The PDK used here is ASAP7 with modified .lib files: the timing, capacitance and power values were changed, while the .lef, .gds and wire RC files are unchanged. All results below are for the modified .lib, and differ from what the original PDK gives.

--- src/rtl/sub_bytes_iter.sv ---
// Iterative AES byte substitution: LANES S-box lookups per cycle over a 128-bit block,
// with per-byte pass-through mask and forward/inverse selection latched at acceptance.
module sub_bytes_iter #(
  parameter int unsigned LANES = 4
) (
  input  logic         clk,
  input  logic         rst_n,
  input  logic         in_valid,
  output logic         in_ready,
  input  logic [127:0] in_data,
  input  logic         in_inv,
  input  logic [15:0]  in_mask,
  output logic         out_valid,
  input  logic         out_ready,
  output logic [127:0] out_data,
  output logic         busy
);

  localparam int unsigned GROUPS = 16 / LANES;
  localparam int unsigned GW     = (GROUPS > 1) ? $clog2(GROUPS) : 1;

  if (!(LANES == 1 || LANES == 2 || LANES == 4 || LANES == 8 || LANES == 16)) begin : g_bad_lanes
    $error("sub_bytes_iter: LANES must be 1, 2, 4, 8 or 16");
  end

  // Entry 0 sits in the most significant byte of each table.
  localparam logic [2047:0] FWD = {
    128'h637c777bf26b6fc53001672bfed7ab76, 128'hca82c97dfa5947f0add4a2af9ca472c0,
    128'hb7fd9326363ff7cc34a5e5f171d83115, 128'h04c723c31896059a071280e2eb27b275,
    128'h09832c1a1b6e5aa0523bd6b329e32f84, 128'h53d100ed20fcb15b6acbbe394a4c58cf,
    128'hd0efaafb434d338545f9027f503c9fa8, 128'h51a3408f929d38f5bcb6da2110fff3d2,
    128'hcd0c13ec5f974417c4a77e3d645d1973, 128'h60814fdc222a908846eeb814de5e0bdb,
    128'he0323a0a4906245cc2d3ac629195e479, 128'he7c8376d8dd54ea96c56f4ea657aae08,
    128'hba78252e1ca6b4c6e8dd741f4bbd8b8a, 128'h703eb5664803f60e613557b986c11d9e,
    128'he1f8981169d98e949b1e87e9ce5528df, 128'h8ca1890dbfe6426841992d0fb054bb16
  };

  localparam logic [2047:0] INV = {
    128'h52096ad53036a538bf40a39e81f3d7fb, 128'h7ce339829b2fff87348e4344c4dee9cb,
    128'h547b9432a6c2233dee4c950b42fac34e, 128'h082ea16628d924b2765ba2496d8bd125,
    128'h72f8f66486689816d4a45ccc5d65b692, 128'h6c704850fdedb9da5e154657a78d9d84,
    128'h90d8ab008cbcd30af7e45805b8b34506, 128'hd02c1e8fca3f0f02c1afbd0301138a6b,
    128'h3a9111414f67dcea97f2cfcef0b4e673, 128'h96ac7422e7ad3585e2f937e81c75df6e,
    128'h47f11a711d29c5896fb7620eaa18be1b, 128'hfc563e4bc6d279209adbc0fe78cd5af4,
    128'h1fdda8338807c731b11210592780ec5f, 128'h60517fa919b54a0d2de57a9f93c99cef,
    128'ha0e03b4dae2af5b0c8ebbb3c83539961, 128'h172b047eba77d626e169146355210c7d
  };

  function automatic logic [7:0] sbox(input logic inv, input logic [7:0] b);
    int unsigned pos;
    pos = 8 * (255 - int'(b));
    return inv ? INV[pos +: 8] : FWD[pos +: 8];
  endfunction

  typedef enum logic [1:0] {IDLE, RUN, DONE} state_t;

  state_t          state_q, state_d;
  logic [GW-1:0]   grp_q, grp_d;
  logic [127:0]    data_q, data_d;
  logic            inv_q, inv_d;
  logic [15:0]     mask_q, mask_d;
  int unsigned     bi;

  always_ff @(posedge clk or negedge rst_n) begin
    if (!rst_n) begin
      state_q <= IDLE;
      grp_q   <= '0;
      data_q  <= '0;
      inv_q   <= 1'b0;
      mask_q  <= '0;
    end else begin
      state_q <= state_d;
      grp_q   <= grp_d;
      data_q  <= data_d;
      inv_q   <= inv_d;
      mask_q  <= mask_d;
    end
  end

  always_comb begin
    state_d = state_q;
    grp_d   = grp_q;
    data_d  = data_q;
    inv_d   = inv_q;
    mask_d  = mask_q;
    bi      = 0;
    unique case (state_q)
      IDLE: begin
        if (in_valid) begin
          data_d  = in_data;
          inv_d   = in_inv;
          mask_d  = in_mask;
          grp_d   = '0;
          state_d = RUN;
        end
      end
      RUN: begin
        // Each lane owns one byte of the current group; masked-off bytes keep their value.
        for (int unsigned l = 0; l < LANES; l++) begin
          bi = int'(grp_q) * LANES + l;
          if (mask_q[bi]) begin
            data_d[8*bi +: 8] = sbox(inv_q, data_q[8*bi +: 8]);
          end
        end
        if (grp_q == GW'(GROUPS - 1)) begin
          grp_d   = '0;
          state_d = DONE;
        end else begin
          grp_d = grp_q + GW'(1);
        end
      end
      DONE: begin
        if (out_ready) begin
          state_d = IDLE;
        end
      end
      default: state_d = IDLE;
    endcase
  end

  assign in_ready  = (state_q == IDLE);
  assign out_valid = (state_q == DONE);
  assign busy      = (state_q != IDLE);
  assign out_data  = data_q;

endmodule
--- config.mk ---
export PLATFORM = asap7
export DESIGN_NAME = sub_bytes_iter
export DESIGN_NICKNAME = d
export VERILOG_FILES = /design/src/rtl/sub_bytes_iter.sv
export SDC_FILE = /design/constraint.sdc
export NUM_CORES = 2
export LEC_CHECK = 0
export ABC_AREA = 1
export BC_NLDM_LIB_FILES = /design/modified/asap7sc7p5t_AO_RVT_FF_nldm_211120.lib /design/modified/asap7sc7p5t_INVBUF_RVT_FF_nldm_220122.lib /design/modified/asap7sc7p5t_OA_RVT_FF_nldm_211120.lib /design/modified/asap7sc7p5t_SIMPLE_RVT_FF_nldm_211120.lib /design/modified/asap7sc7p5t_SEQ_RVT_FF_nldm_220123.lib
export BUFFER_PORTS_ARGS = -buffer_cell BUFx2_ASAP7_75t_R
export CAP_MARGIN = 25
export CELL_PAD_IN_SITES_DETAIL_PLACEMENT = 0
export CELL_PAD_IN_SITES_GLOBAL_PLACEMENT = 1
export CORE_AREA = 1 1 34.5 38
export CORNER = BC
export DETAILED_ROUTE_END_ITERATION = 10
export DIE_AREA = 0 0 35.5 39
export HOLD_SLACK_MARGIN = 6.0
export PLACE_DENSITY = 0.95
export SYNTH_ARGS = -nofsm -noshare
export SYNTH_HDL_FRONTEND = slang
export SYNTH_SLANG_ARGS = --single-unit
--- constraint.sdc ---
# times in ps, capacitances in fF
create_clock -name clk -period 830 [get_ports clk]
set_input_delay 41.5 -clock clk [delete_from_list [all_inputs] [get_ports clk]]
set_output_delay 41.5 -clock clk [all_outputs]
set_load 2 [all_outputs]
--- asap7_excerpts/config.mk ---
# From asap7/config.mk (excerpt)
# A value set with ?= is a default, which the design's own settings replace.
export DONT_USE_CELLS          = *x1p*_ASAP7* *xp*_ASAP7*
export DONT_USE_CELLS          += SDF* ICG*
export IO_PLACER_H             ?= M4
export IO_PLACER_V             ?= M5
export MIN_ROUTING_LAYER       ?= M2
export MIN_CLK_ROUTING_LAYER   ?= M4
export MAX_ROUTING_LAYER       ?= M7
--- asap7_excerpts/tech.lef ---
# From asap7/lef/asap7_tech_1x_201209.lef (excerpt)
LAYER M2
  TYPE ROUTING ;
  DIRECTION HORIZONTAL ;
  WIDTH 0.018 ;
  PITCH 0.045 0.036 ;
END M2
LAYER M3
  TYPE ROUTING ;
  DIRECTION VERTICAL ;
  PITCH 0.036 ;
  WIDTH 0.018 ;
END M3
LAYER M4
  TYPE ROUTING ;
  DIRECTION HORIZONTAL ;
  PITCH 0.048 ;
  WIDTH 0.024 ;
END M4
LAYER M5
  TYPE ROUTING ;
  DIRECTION VERTICAL ;
  PITCH 0.048 ;
  WIDTH 0.024 ;
END M5
LAYER M6
  TYPE ROUTING ;
  DIRECTION HORIZONTAL ;
  PITCH 0.064 ;
  WIDTH 0.032 ;
END M6
LAYER M7
  TYPE ROUTING ;
  DIRECTION VERTICAL ;
  PITCH 0.064 ;
  WIDTH 0.032 ;
  TYPE ROUTING ;
  DIRECTION VERTICAL ;
END M7
# From asap7/lef/asap7sc7p5t_28_R_1x_220121a.lef (excerpt)
SITE asap7sc7p5t
  CLASS CORE ;
  SIZE 0.054 BY 0.270 ;
END asap7sc7p5t
--- asap7_excerpts/setRC.tcl ---
# From asap7/setRC.tcl (excerpt)
# Resistance in kohm and capacitance in fF, per um of wire. Final timing uses extracted values instead.
set_layer_rc -layer M2 -resistance 4.62311E-02 -capacitance 1.84542E-01
set_layer_rc -layer M3 -resistance 3.63251E-02 -capacitance 1.53955E-01
set_layer_rc -layer M4 -resistance 2.03083E-02 -capacitance 1.89434E-01
set_layer_rc -layer M5 -resistance 1.93005E-02 -capacitance 1.71593E-01
set_layer_rc -layer M6 -resistance 1.18619E-02 -capacitance 1.76146E-01
set_layer_rc -layer M7 -resistance 1.25311E-02 -capacitance 1.47030E-01
set_wire_rc -signal -resistance 3.23151E-02 -capacitance 1.73323E-01
set_wire_rc -clock -resistance 5.13971E-02 -capacitance 1.44549E-01
--- asap7_excerpts/modified/cells.lib ---
/* Modified .lib (not the original ASAP7 values) */
/* Excerpt of the modified library that the flow read. Cells: for some kinds of gate, the type with
   the most total area after synthesis. It also covers part of the worst setup path after layout.
   Some of that path's arcs have their delay table, with only the index points near the path's slews
   and loads. The other tables are samples, cut to their first index points. All files have the
   units and conditions of the first. Other cells, attributes and tables are omitted. */
/* /design/modified/asap7sc7p5t_AO_RVT_FF_nldm_211120.lib (modified) */
library (asap7sc7p5t_AO_RVT_FF_nldm_211120) {
  delay_model : table_lookup;
  capacitive_load_unit (1,ff);
  leakage_power_unit : "1pW";
  time_unit : "1ps";
  voltage_unit : "1V";
  nom_voltage : 0.77;
  lu_table_template (delay_template_7x7_x1) {
    variable_1 : input_net_transition;
    variable_2 : total_output_net_capacitance;
  }
  cell (AOI21x1_ASAP7_75t_R) {
    area : 0.11664;
    leakage_power () {
      value : 126.036;
    }
    pin (Y) {
      direction : output;
      function : "(!A1 * !B) + (!A2 * !B)";
      timing () {
        related_pin : "A1";
        timing_sense : negative_unate;
        timing_type : combinational;
        cell_rise (delay_template_7x7_x1) {
          index_1 ("5, 10, 20");
          index_2 ("0.36, 0.72, 1.44");
          values ( \
            "9.60871, 11.277, 14.4558", \
            "11.1224, 12.9771, 16.2109", \
            "13.1935, 15.3291, 19.1418" \
          );
        }
      }
    }
    pin (A1) {
      direction : input;
      capacitance : 1.21499;
      rise_capacitance : 1.19881;
      fall_capacitance : 1.21499;
    }
    pin (A2) {
      direction : input;
      capacitance : 1.06797;
      rise_capacitance : 1.06706;
      fall_capacitance : 1.06797;
    }
    pin (B) {
      direction : input;
      capacitance : 1.21679;
      rise_capacitance : 1.21679;
      fall_capacitance : 1.21435;
    }
  }
}
/* /design/modified/asap7sc7p5t_INVBUF_RVT_FF_nldm_220122.lib (modified) */
library (asap7sc7p5t_INVBUF_RVT_FF_nldm_211120) {
  lu_table_template (delay_template_7x7_x1) {
    variable_1 : input_net_transition;
    variable_2 : total_output_net_capacitance;
  }
  cell (BUFx2_ASAP7_75t_R) {
    area : 0.0729;
    leakage_power () {
      value : 139.166;
    }
    pin (Y) {
      direction : output;
      function : "A";
    }
    pin (A) {
      direction : input;
      capacitance : 0.484715;
      rise_capacitance : 0.484715;
      fall_capacitance : 0.484433;
    }
  }
  cell (BUFx3_ASAP7_75t_R) {
    area : 0.08748;
    pin (Y) {
      direction : output;
      function : "A";
      timing () {
        related_pin : "A";
        timing_sense : positive_unate;
        timing_type : combinational;
        cell_rise (delay_template_7x7_x1) {
          index_1 ("80, 160, 320");
          index_2 ("11.52, 23.04, 46.08");
          values ( \
            "49.3138, 64.1506, 93.5565", \
            "58.2058, 72.9423, 102.472", \
            "69.1443, 84.046, 113.311" \
          );
        }
      }
    }
    pin (A) {
      direction : input;
      capacitance : 0.582551;
      rise_capacitance : 0.582427;
      fall_capacitance : 0.582551;
    }
  }
  cell (INVx1_ASAP7_75t_R) {
    area : 0.04374;
    leakage_power () {
      value : 38.161;
    }
    pin (Y) {
      direction : output;
      function : "!A";
    }
    pin (A) {
      direction : input;
      capacitance : 0.444415;
      rise_capacitance : 0.444391;
      fall_capacitance : 0.444415;
    }
  }
  cell (INVx4_ASAP7_75t_R) {
    area : 0.08748;
    pin (Y) {
      direction : output;
      function : "!A";
      timing () {
        related_pin : "A";
        timing_sense : negative_unate;
        timing_type : combinational;
        cell_rise (delay_template_7x7_x1) {
          index_1 ("20, 40, 80, 160");
          index_2 ("23.04, 46.08, 92.16, 184.32");
          values ( \
            "40.1081, 66.0829, 117.873, 221.454", \
            "51.788, 78.1236, 129.599, 233.516", \
            "69.3715, 101.076, 152.735, 255.957", \
            "93.4073, 136.245, 199.516, 304.268" \
          );
        }
      }
    }
    pin (A) {
      direction : input;
      capacitance : 1.68565;
      rise_capacitance : 1.68565;
      fall_capacitance : 1.68325;
    }
  }
}
/* /design/modified/asap7sc7p5t_OA_RVT_FF_nldm_211120.lib (modified) */
library (asap7sc7p5t_OA_RVT_FF_nldm_211120) {
  lu_table_template (delay_template_7x7_x1) {
    variable_1 : input_net_transition;
    variable_2 : total_output_net_capacitance;
  }
  power_lut_template (power_template_7x7_x1) {
    variable_1 : input_transition_time;
    variable_2 : total_output_net_capacitance;
  }
  cell (OAI21x1_ASAP7_75t_R) {
    area : 0.11664;
    leakage_power () {
      value : 125.457;
    }
    pin (Y) {
      direction : output;
      function : "(!A1 * !A2) + (!B)";
      timing () {
        related_pin : "A1";
        timing_sense : negative_unate;
        timing_type : combinational;
        cell_rise (delay_template_7x7_x1) {
          index_1 ("40, 80, 160");
          index_2 ("0.72, 1.44");
          values ( \
            "26.3518, 31.6615", \
            "34.8299, 41.6951", \
            "47.8375, 56.477" \
          );
        }
      }
      internal_power () {
        related_pin : "B";
        when : "(!A1 * A2)";
        rise_power (power_template_7x7_x1) {
          index_1 ("5, 10");
          index_2 ("0.72, 1.44");
          values ( \
            "0.564897, 0.57582", \
            "0.551811, 0.558402" \
          );
        }
      }
    }
    pin (A1) {
      direction : input;
      capacitance : 1.0905;
      rise_capacitance : 1.0905;
      fall_capacitance : 1.07793;
    }
    pin (A2) {
      direction : input;
      capacitance : 0.94945;
      rise_capacitance : 0.948297;
      fall_capacitance : 0.94945;
    }
    pin (B) {
      direction : input;
      capacitance : 1.21342;
      rise_capacitance : 1.21288;
      fall_capacitance : 1.21342;
    }
  }
}
/* /design/modified/asap7sc7p5t_SIMPLE_RVT_FF_nldm_211120.lib (modified) */
library (asap7sc7p5t_SIMPLE_RVT_FF_nldm_250407) {
  lu_table_template (delay_template_7x7) {
    variable_1 : input_net_transition;
    variable_2 : total_output_net_capacitance;
  }
  power_lut_template (power_template_7x7) {
    variable_1 : input_transition_time;
    variable_2 : total_output_net_capacitance;
  }
  cell (AND2x2_ASAP7_75t_R) {
    area : 0.08748;
    cell_leakage_power : 102.356;
    leakage_power () {
      value : 102.356;
    }
    pin (Y) {
      direction : output;
      function : "(A * B)";
      timing () {
        related_pin : "A";
        timing_sense : positive_unate;
        timing_type : combinational;
        cell_rise (delay_template_7x7) {
          index_1 ("5, 10");
          index_2 ("1.44, 2.88");
          values ( \
            "29.7594, 34.8551", \
            "31.7457, 36.8366" \
          );
        }
      }
    }
    pin (A) {
      direction : input;
      capacitance : 0.373248;
      rise_capacitance : 0.373248;
      fall_capacitance : 0.365796;
    }
    pin (B) {
      direction : input;
      capacitance : 0.380827;
      rise_capacitance : 0.380252;
      fall_capacitance : 0.380827;
    }
  }
  cell (MAJx2_ASAP7_75t_R) {
    area : 0.13122;
    cell_leakage_power : 162.831;
    leakage_power () {
      value : 162.831;
    }
    pin (Y) {
      direction : output;
      function : "(A * B) + (A * C) + (B * C)";
      timing () {
        related_pin : "A";
        timing_sense : positive_unate;
        timing_type : combinational;
        cell_rise (delay_template_7x7) {
          index_1 ("5, 10");
          index_2 ("1.44, 2.88, 5.76");
          values ( \
            "18.9228, 21.8504, 26.8586", \
            "20.5674, 23.4904, 28.4865" \
          );
        }
      }
    }
    pin (A) {
      direction : input;
      capacitance : 0.554475;
      rise_capacitance : 0.554475;
      fall_capacitance : 0.554218;
    }
    pin (B) {
      direction : input;
      capacitance : 1.05059;
      rise_capacitance : 1.04131;
      fall_capacitance : 1.05059;
    }
    pin (C) {
      direction : input;
      capacitance : 0.90473;
      rise_capacitance : 0.902588;
      fall_capacitance : 0.90473;
    }
  }
  cell (NAND2x1_ASAP7_75t_R) {
    area : 0.08748;
    cell_leakage_power : 107.344;
    leakage_power () {
      value : 107.344;
    }
    pin (Y) {
      direction : output;
      function : "(!A) + (!B)";
      timing () {
        related_pin : "A";
        timing_sense : negative_unate;
        timing_type : combinational;
        cell_rise (delay_template_7x7) {
          index_1 ("5, 10");
          index_2 ("0.72, 1.44, 2.88");
          values ( \
            "15.1221, 19.0265, 26.6161", \
            "18.3183, 22.246, 29.8873" \
          );
        }
      }
    }
    pin (A) {
      direction : input;
      capacitance : 0.863184;
      rise_capacitance : 0.863184;
      fall_capacitance : 0.836248;
    }
    pin (B) {
      direction : input;
      capacitance : 0.86444;
      rise_capacitance : 0.863152;
      fall_capacitance : 0.86444;
    }
  }
  cell (NOR2x1_ASAP7_75t_R) {
    area : 0.08748;
    cell_leakage_power : 54.5888;
    leakage_power () {
      value : 54.5888;
    }
    pin (Y) {
      direction : output;
      function : "(!A * !B)";
      internal_power () {
        related_pin : "B";
        rise_power (power_template_7x7) {
          index_1 ("5, 10");
          index_2 ("0.72, 1.44, 2.88");
          values ( \
            "0.845027, 0.864555, 0.880262", \
            "0.823314, 0.839509, 0.860852" \
          );
        }
      }
    }
    pin (A) {
      direction : input;
      capacitance : 0.729925;
      rise_capacitance : 0.705343;
      fall_capacitance : 0.729925;
    }
    pin (B) {
      direction : input;
      capacitance : 0.739807;
      rise_capacitance : 0.739807;
      fall_capacitance : 0.738494;
    }
  }
  cell (NOR3x1_ASAP7_75t_R) {
    area : 0.16038;
    pin (Y) {
      direction : output;
      function : "(!A * !B * !C)";
      timing () {
        related_pin : "B";
        timing_sense : negative_unate;
        timing_type : combinational;
        cell_fall (delay_template_7x7) {
          index_1 ("40, 80, 160");
          index_2 ("1.44, 2.88");
          values ( \
            "24.1106, 30.3169", \
            "31.5063, 39.4424", \
            "41.8035, 52.1461" \
          );
        }
      }
    }
    pin (A) {
      direction : input;
      capacitance : 0.961604;
      rise_capacitance : 0.961604;
      fall_capacitance : 0.958448;
    }
    pin (B) {
      direction : input;
      capacitance : 0.935648;
      rise_capacitance : 0.902637;
      fall_capacitance : 0.935648;
    }
    pin (C) {
      direction : input;
      capacitance : 0.909324;
      rise_capacitance : 0.872722;
      fall_capacitance : 0.909324;
    }
  }
  cell (TIEHIx1_ASAP7_75t_R) {
    area : 0.04374;
    cell_leakage_power : 1.34916;
    leakage_power () {
      value : 1.34916;
    }
    pin (H) {
      direction : output;
      function : "1";
    }
  }
}
/* /design/modified/asap7sc7p5t_SEQ_RVT_FF_nldm_220123.lib (modified) */
library (asap7sc7p5t_SEQ_RVT_FF_nldm_220123) {
  lu_table_template (delay_template_7x7) {
    variable_1 : input_net_transition;
    variable_2 : total_output_net_capacitance;
  }
  power_lut_template (passive_power_template_7x1) {
    variable_1 : input_transition_time;
  }
  cell (DFFASRHQNx1_ASAP7_75t_R) {
    area : 0.37908;
    leakage_power () {
      value : 245.966;
    }
    pin (QN) {
      direction : output;
      function : "IQN";
      timing () {
        related_pin : "CLK";
        timing_sense : non_unate;
        timing_type : rising_edge;
        cell_fall (delay_template_7x7) {
          index_1 ("5, 10, 20");
          index_2 ("1.44, 2.88");
          values ( \
            "48.5288, 56.1079", \
            "50.3735, 57.9534", \
            "53.7287, 61.3189" \
          );
        }
      }
    }
    pin (CLK) {
      direction : input;
      capacitance : 0.467931;
      rise_capacitance : 0.467931;
      fall_capacitance : 0.467751;
      internal_power () {
        when : "(!D * !RESETN * !SETN * !QN)";
        rise_power (passive_power_template_7x1) {
          index_1 ("5, 10, 20");
          values ( \
            "0.30105, 0.296694, 0.292475" \
          );
        }
      }
    }
    pin (D) {
      direction : input;
      capacitance : 0.579789;
      rise_capacitance : 0.579789;
      fall_capacitance : 0.577075;
    }
    pin (RESETN) {
      direction : input;
      capacitance : 0.746705;
      rise_capacitance : 0.746705;
      fall_capacitance : 0.744282;
    }
    pin (SETN) {
      direction : input;
      capacitance : 1.08295;
      rise_capacitance : 1.08076;
      fall_capacitance : 1.08295;
    }
    ff (IQN,IQNN) {
      clear : "!SETN";
      clocked_on : "CLK";
      next_state : "!D";
      preset : "!RESETN";
    }
  }
}
(results with the modified .lib)
# Use of the excerpt's cells after synthesis
# synth_cells_by_type
cell_type,count,total_area_um2
NOR2x1,2453,214.588
NOR3x1,1168,187.324
DFFASRHQNx1,149,56.483
OAI21x1,374,43.623
INVx1,693,30.312
AOI21x1,152,17.729
BUFx2,176,12.830
BUFx3,123,10.760
NAND2x1,70,6.124
AND2x2,11,0.962
INVx4,6,0.525
MAJx2,1,0.131
TIEHIx1,1,0.044
other types (20),552,65.071
total,5929,646.506

# Cell delays on the worst setup path of the routed design
# With extracted wires. A load is pins plus wire; the timer also models wire resistance, so a delay can differ from the table's value at that load.
# layout_path_start
kind,register to register
launch_clk_at_ps,91.3
# layout_path_arcs
cell_type,arc,edge_in_out,wire_delay_in_ps,in_slew_ps,fanout,load_cap_fF,arc_delay_ps
DFFASRHQNx1,CLK -> QN,rise -> fall,0.0,15.8,2,2.86,59.7
INVx4,A -> Y,fall -> rise,0.1,32.3,38,46.56,67.8
NOR2x1,A -> Y,rise -> fall,10.6,140.0,1,1.24,33.2
NOR3x1,A -> Y,fall -> rise,0.2,39.4,3,3.80,30.4
NOR2x2,B -> Y,rise -> fall,0.4,54.3,19,21.98,55.5
INVx4,A -> Y,fall -> rise,2.2,91.7,34,37.92,85.9
BUFx3,A -> Y,rise -> rise,11.2,148.6,37,42.03,85.1
NOR2x1,A -> Y,rise -> fall,18.4,150.3,4,6.11,65.5
OAI21x1,A1 -> Y,fall -> rise,1.9,82.9,1,0.83,36.3
NOR2x1,A -> Y,rise -> fall,0.1,41.5,1,1.79,23.5
NOR3x1,A -> Y,fall -> rise,0.4,26.4,1,1.51,17.3
NOR3x1,B -> Y,rise -> fall,0.2,41.6,1,1.92,26.4
NOR3x1,C -> Y,fall -> rise,0.5,59.2,1,1.71,23.0
NOR2x1,A -> Y,rise -> fall,0.3,36.5,4,4.58,32.5
NOR2x1,B -> Y,fall -> rise,1.2,43.3,1,1.17,18.1
NOR2x1,B -> Y,rise -> fall,0.1,30.1,1,0.89,13.8
NOR2x1,B -> Y,fall -> rise,0.1,15.5,1,0.73,10.8
# layout_path_end
arrival_time_ps,824.0
required_ps,904.9
slack_ps,81.0

(results with the modified .lib)
==> results_dict.tcl <==
set metrics [dict create \
    slew_headroom_pct 13.79 \
    synth.distinct_cells 33 \
    core_um2 1227 \
    die_area_um2 1385 \
    syn_area_per_cell_um2 0.1090 \
    drt_iter0_drc 890 \
    rsz0062_at_grt "no" \
    worst_ep_required_time_ps 905 \
    start_util_pct 52.67 \
    ios 280 \
    drive_above_1_share_pct 14.02 \
    grt_pass1_wl_um 30970 \
    end_kind "flip-flop" \
    cts_setup_buffers 0 \
    postSynthCellCount 5929 \
    cts_tree "built" \
    first_pass_iters 6 \
    synth-seq-cells 149 \
    clk_latency_ps 92 \
    wl_per_cell_um 3.387 \
    ys.warnings.count 1 \
    maxCapViolCount 0 \
    drc_errors 0 \
    crit_fanout 38 \
    final_cell_mix "NOR2x1, NOR3x1, INVx1, BUFx2, OAI21x1" \
    cts_sinks 149 \
    setup_viol 0 \
    cts_root_buffer "BUFx8" \
    timing_worst_setup_path_type "reg -> reg" \
    fp.dieW_um 35.50 \
    layout.nets 6350 \
    hold_path.class "in -> reg" \
    viasPerCell 8.462 \
    worst_pin_slew_ps 275.9 \
    overflow 0 \
    nFillCells 6475 \
    finalSetupTns_ps 0 \
    fmax_ghz 1.335 \
    period_share_pct 90.25 \
    finalMaxSlewViolations 0 \
    via_count 55470 \
    antenna_left 0 \
    htree_levels 4 \
    worstPathArrival_ps 824 \
    io_buffer_count 279 \
    synthToLayoutAreaGrowth_pct 4.671 \
    wl_um 22200 \
    finClkSkew_ps 7.715 \
    cts-buffers-inserted 17 \
    outcome "finished, final reports clean" \
    grt_max_degree 86 \
    grt_usage_pct 18.58 \
    clockBufferDepth 2 \
    synth_ff_type "DFFASRHQNx1" \
    start_kind "flip-flop" \
    n_antenna_cell 0 \
    fin_crit_ps 749.0 \
    ys_seq_area_share_pct 8.737 \
    mappedNetlistArea_um2 646.5 \
    dp_hpwl_um 16740 \
    hold_viol_final 0 \
    rows 136 \
    r2r_slack_ps 81 \
    die_y_um 39 \
    clkSlewWorstSetupHoldPaths_ps 16 \
    gp_congestion 0.7462 \
    grt_pass1_vias 48000 \
    async_flop_share_pct 100.0 \
    final_common_cell "NOR2x1" \
]
per-stage QoR:
stage	std cells	hold WS, ps	setup slack [ps]	util, %	area (um2)
floorplan	6077	21.22	358.0	-	653.0
global placement	6417	60.62	122.8	53.81	660.5
detailed placement	6417	63.66	121.4	53.81	660.5
CTS	6555	6.061	113.8	55.13	676.7
global route	6555	9.268	64.26	55.13	676.7
finish	6555	13.21	80.95	55.13	676.7
final timing paths:
check | start | to | cells after the start
setup reg to reg | grp_q[0] | out_data[1] | 16
min in group asynchronous | rst_n | out_data[112] | 3
max in group asynchronous | rst_n | out_data[41] | 4
setup / recovery | grp_q[0] | out_data[1] | 16
hold / removal | in_data[49] | out_data[49] | 6
hold reg to reg | out_data[66] | out_data[66] | 3
cells in the mapped netlist, types with 4 or more instances:
| library cell | instances | area [um2] |
|---|---|---|
| BUFx3 | 123 | 10.76 |
| OAI21x1 | 374 | 43.62 |
| AND3x1 | 4 | 0.3499 |
| NOR3x2 | 16 | 4.666 |
| AO21x1 | 97 | 8.486 |
| AND2x2 | 11 | 0.9623 |
| INVx4 | 6 | 0.5249 |
| INVx3 | 11 | 0.8019 |
| AO22x1 | 19 | 2.493 |
| INVx2 | 45 | 2.624 |
| NOR2x1 | 2453 | 214.6 |
| BUFx6f | 21 | 3.062 |
| AOI21x1 | 152 | 17.73 |
| DFFASRHQNx1 | 149 | 56.48 |
| NAND2x1 | 70 | 6.124 |
| OA21x2 | 154 | 15.72 |
| NOR3x1 | 1168 | 187.3 |
| INVx1 | 693 | 30.31 |
| BUFx4f | 21 | 2.449 |
| NAND2x2 | 4 | 0.5832 |
| AOI22x1 | 4 | 0.5832 |
| BUFx4 | 5 | 0.5103 |
| AOI211x1 | 23 | 4.024 |
| NOR2x2 | 105 | 15.31 |
| BUFx2 | 176 | 12.83 |
| OA211x2 | 12 | 1.400 |
| BUFx12f | 5 | 1.312 |
cell families (layout without fill, tap and decap cells):
group	count (synthesis)	in the layout	synth area share (%)
AND/OR/NAND/NOR	3831	3831	66.50
buffers and inverters	1111	1248	10.17
AO/OA/AOI/OAI	836	836	14.57
flip-flops	149	149	8.737
adder cells (fa/ha/maj)	1	1	0.02030
other	1	149	0.006766
state kept, by name (all words and copies together) (netlist names):
name and flops:
grp_q 2, mask_q 16, out_data 128, inv_q 1
state_q 2
critical path, cell delays in order (launching register included):
cell         delay [ps]
DFFASRHQNx1          60
INVx4                68
NOR2x1               33
NOR3x1               30
NOR2x2               56
INVx4                86
BUFx3                85
NOR2x1               65
OAI21x1              36
NOR2x1               24
NOR3x1               17
NOR3x1               26
NOR3x1               23
NOR2x1               32
NOR2x1               18
NOR2x1               14
NOR2x1               11
layout make-up:
| cell class | count | area, um2 | area share [%] |
|---|---|---|---|
| clock buffers | 21 | 6.051 | 0.8941 |
| tie cells | 149 | 6.517 | 0.9631 |
| inverters | 758 | 34.92 | 5.160 |
| repair buffers | 458 | 35.53 | 5.251 |
| well taps | 341 | 9.944 | 1.469 |
| flip-flops and latches | 149 | 56.48 | 8.347 |
| multi-input cells | 4668 | 524.8 | 77.56 |
| clock inverters | 11 | 2.435 | 0.3598 |
what timing repair did:
item | in CTS | in global routing
gates resized for setup | 0 | 0
endpoints found under the hold margin | 119 | 0
hold buffers | 106 | 0
routing by layer:
metal / routed length, um / track usage, % / vias up / share of wire [%]
M5: 1494 / 8.032 / 73 / 6.7
M3: 10270 / 36.36 / 6300 / 46
M6: 91 / 0.4515 / 18 / 0.41
M2: 6331 / 37.66 / 28890 / 29
M4: 3985 / 8.852 / 1042 / 18
M1: - / - / 19150 / -
M7: 29 / 0.2195 / - / 0.13
Power is not shown: default switching activity piles up to over one toggle a cycle in this logic, so the estimate is an artifact.
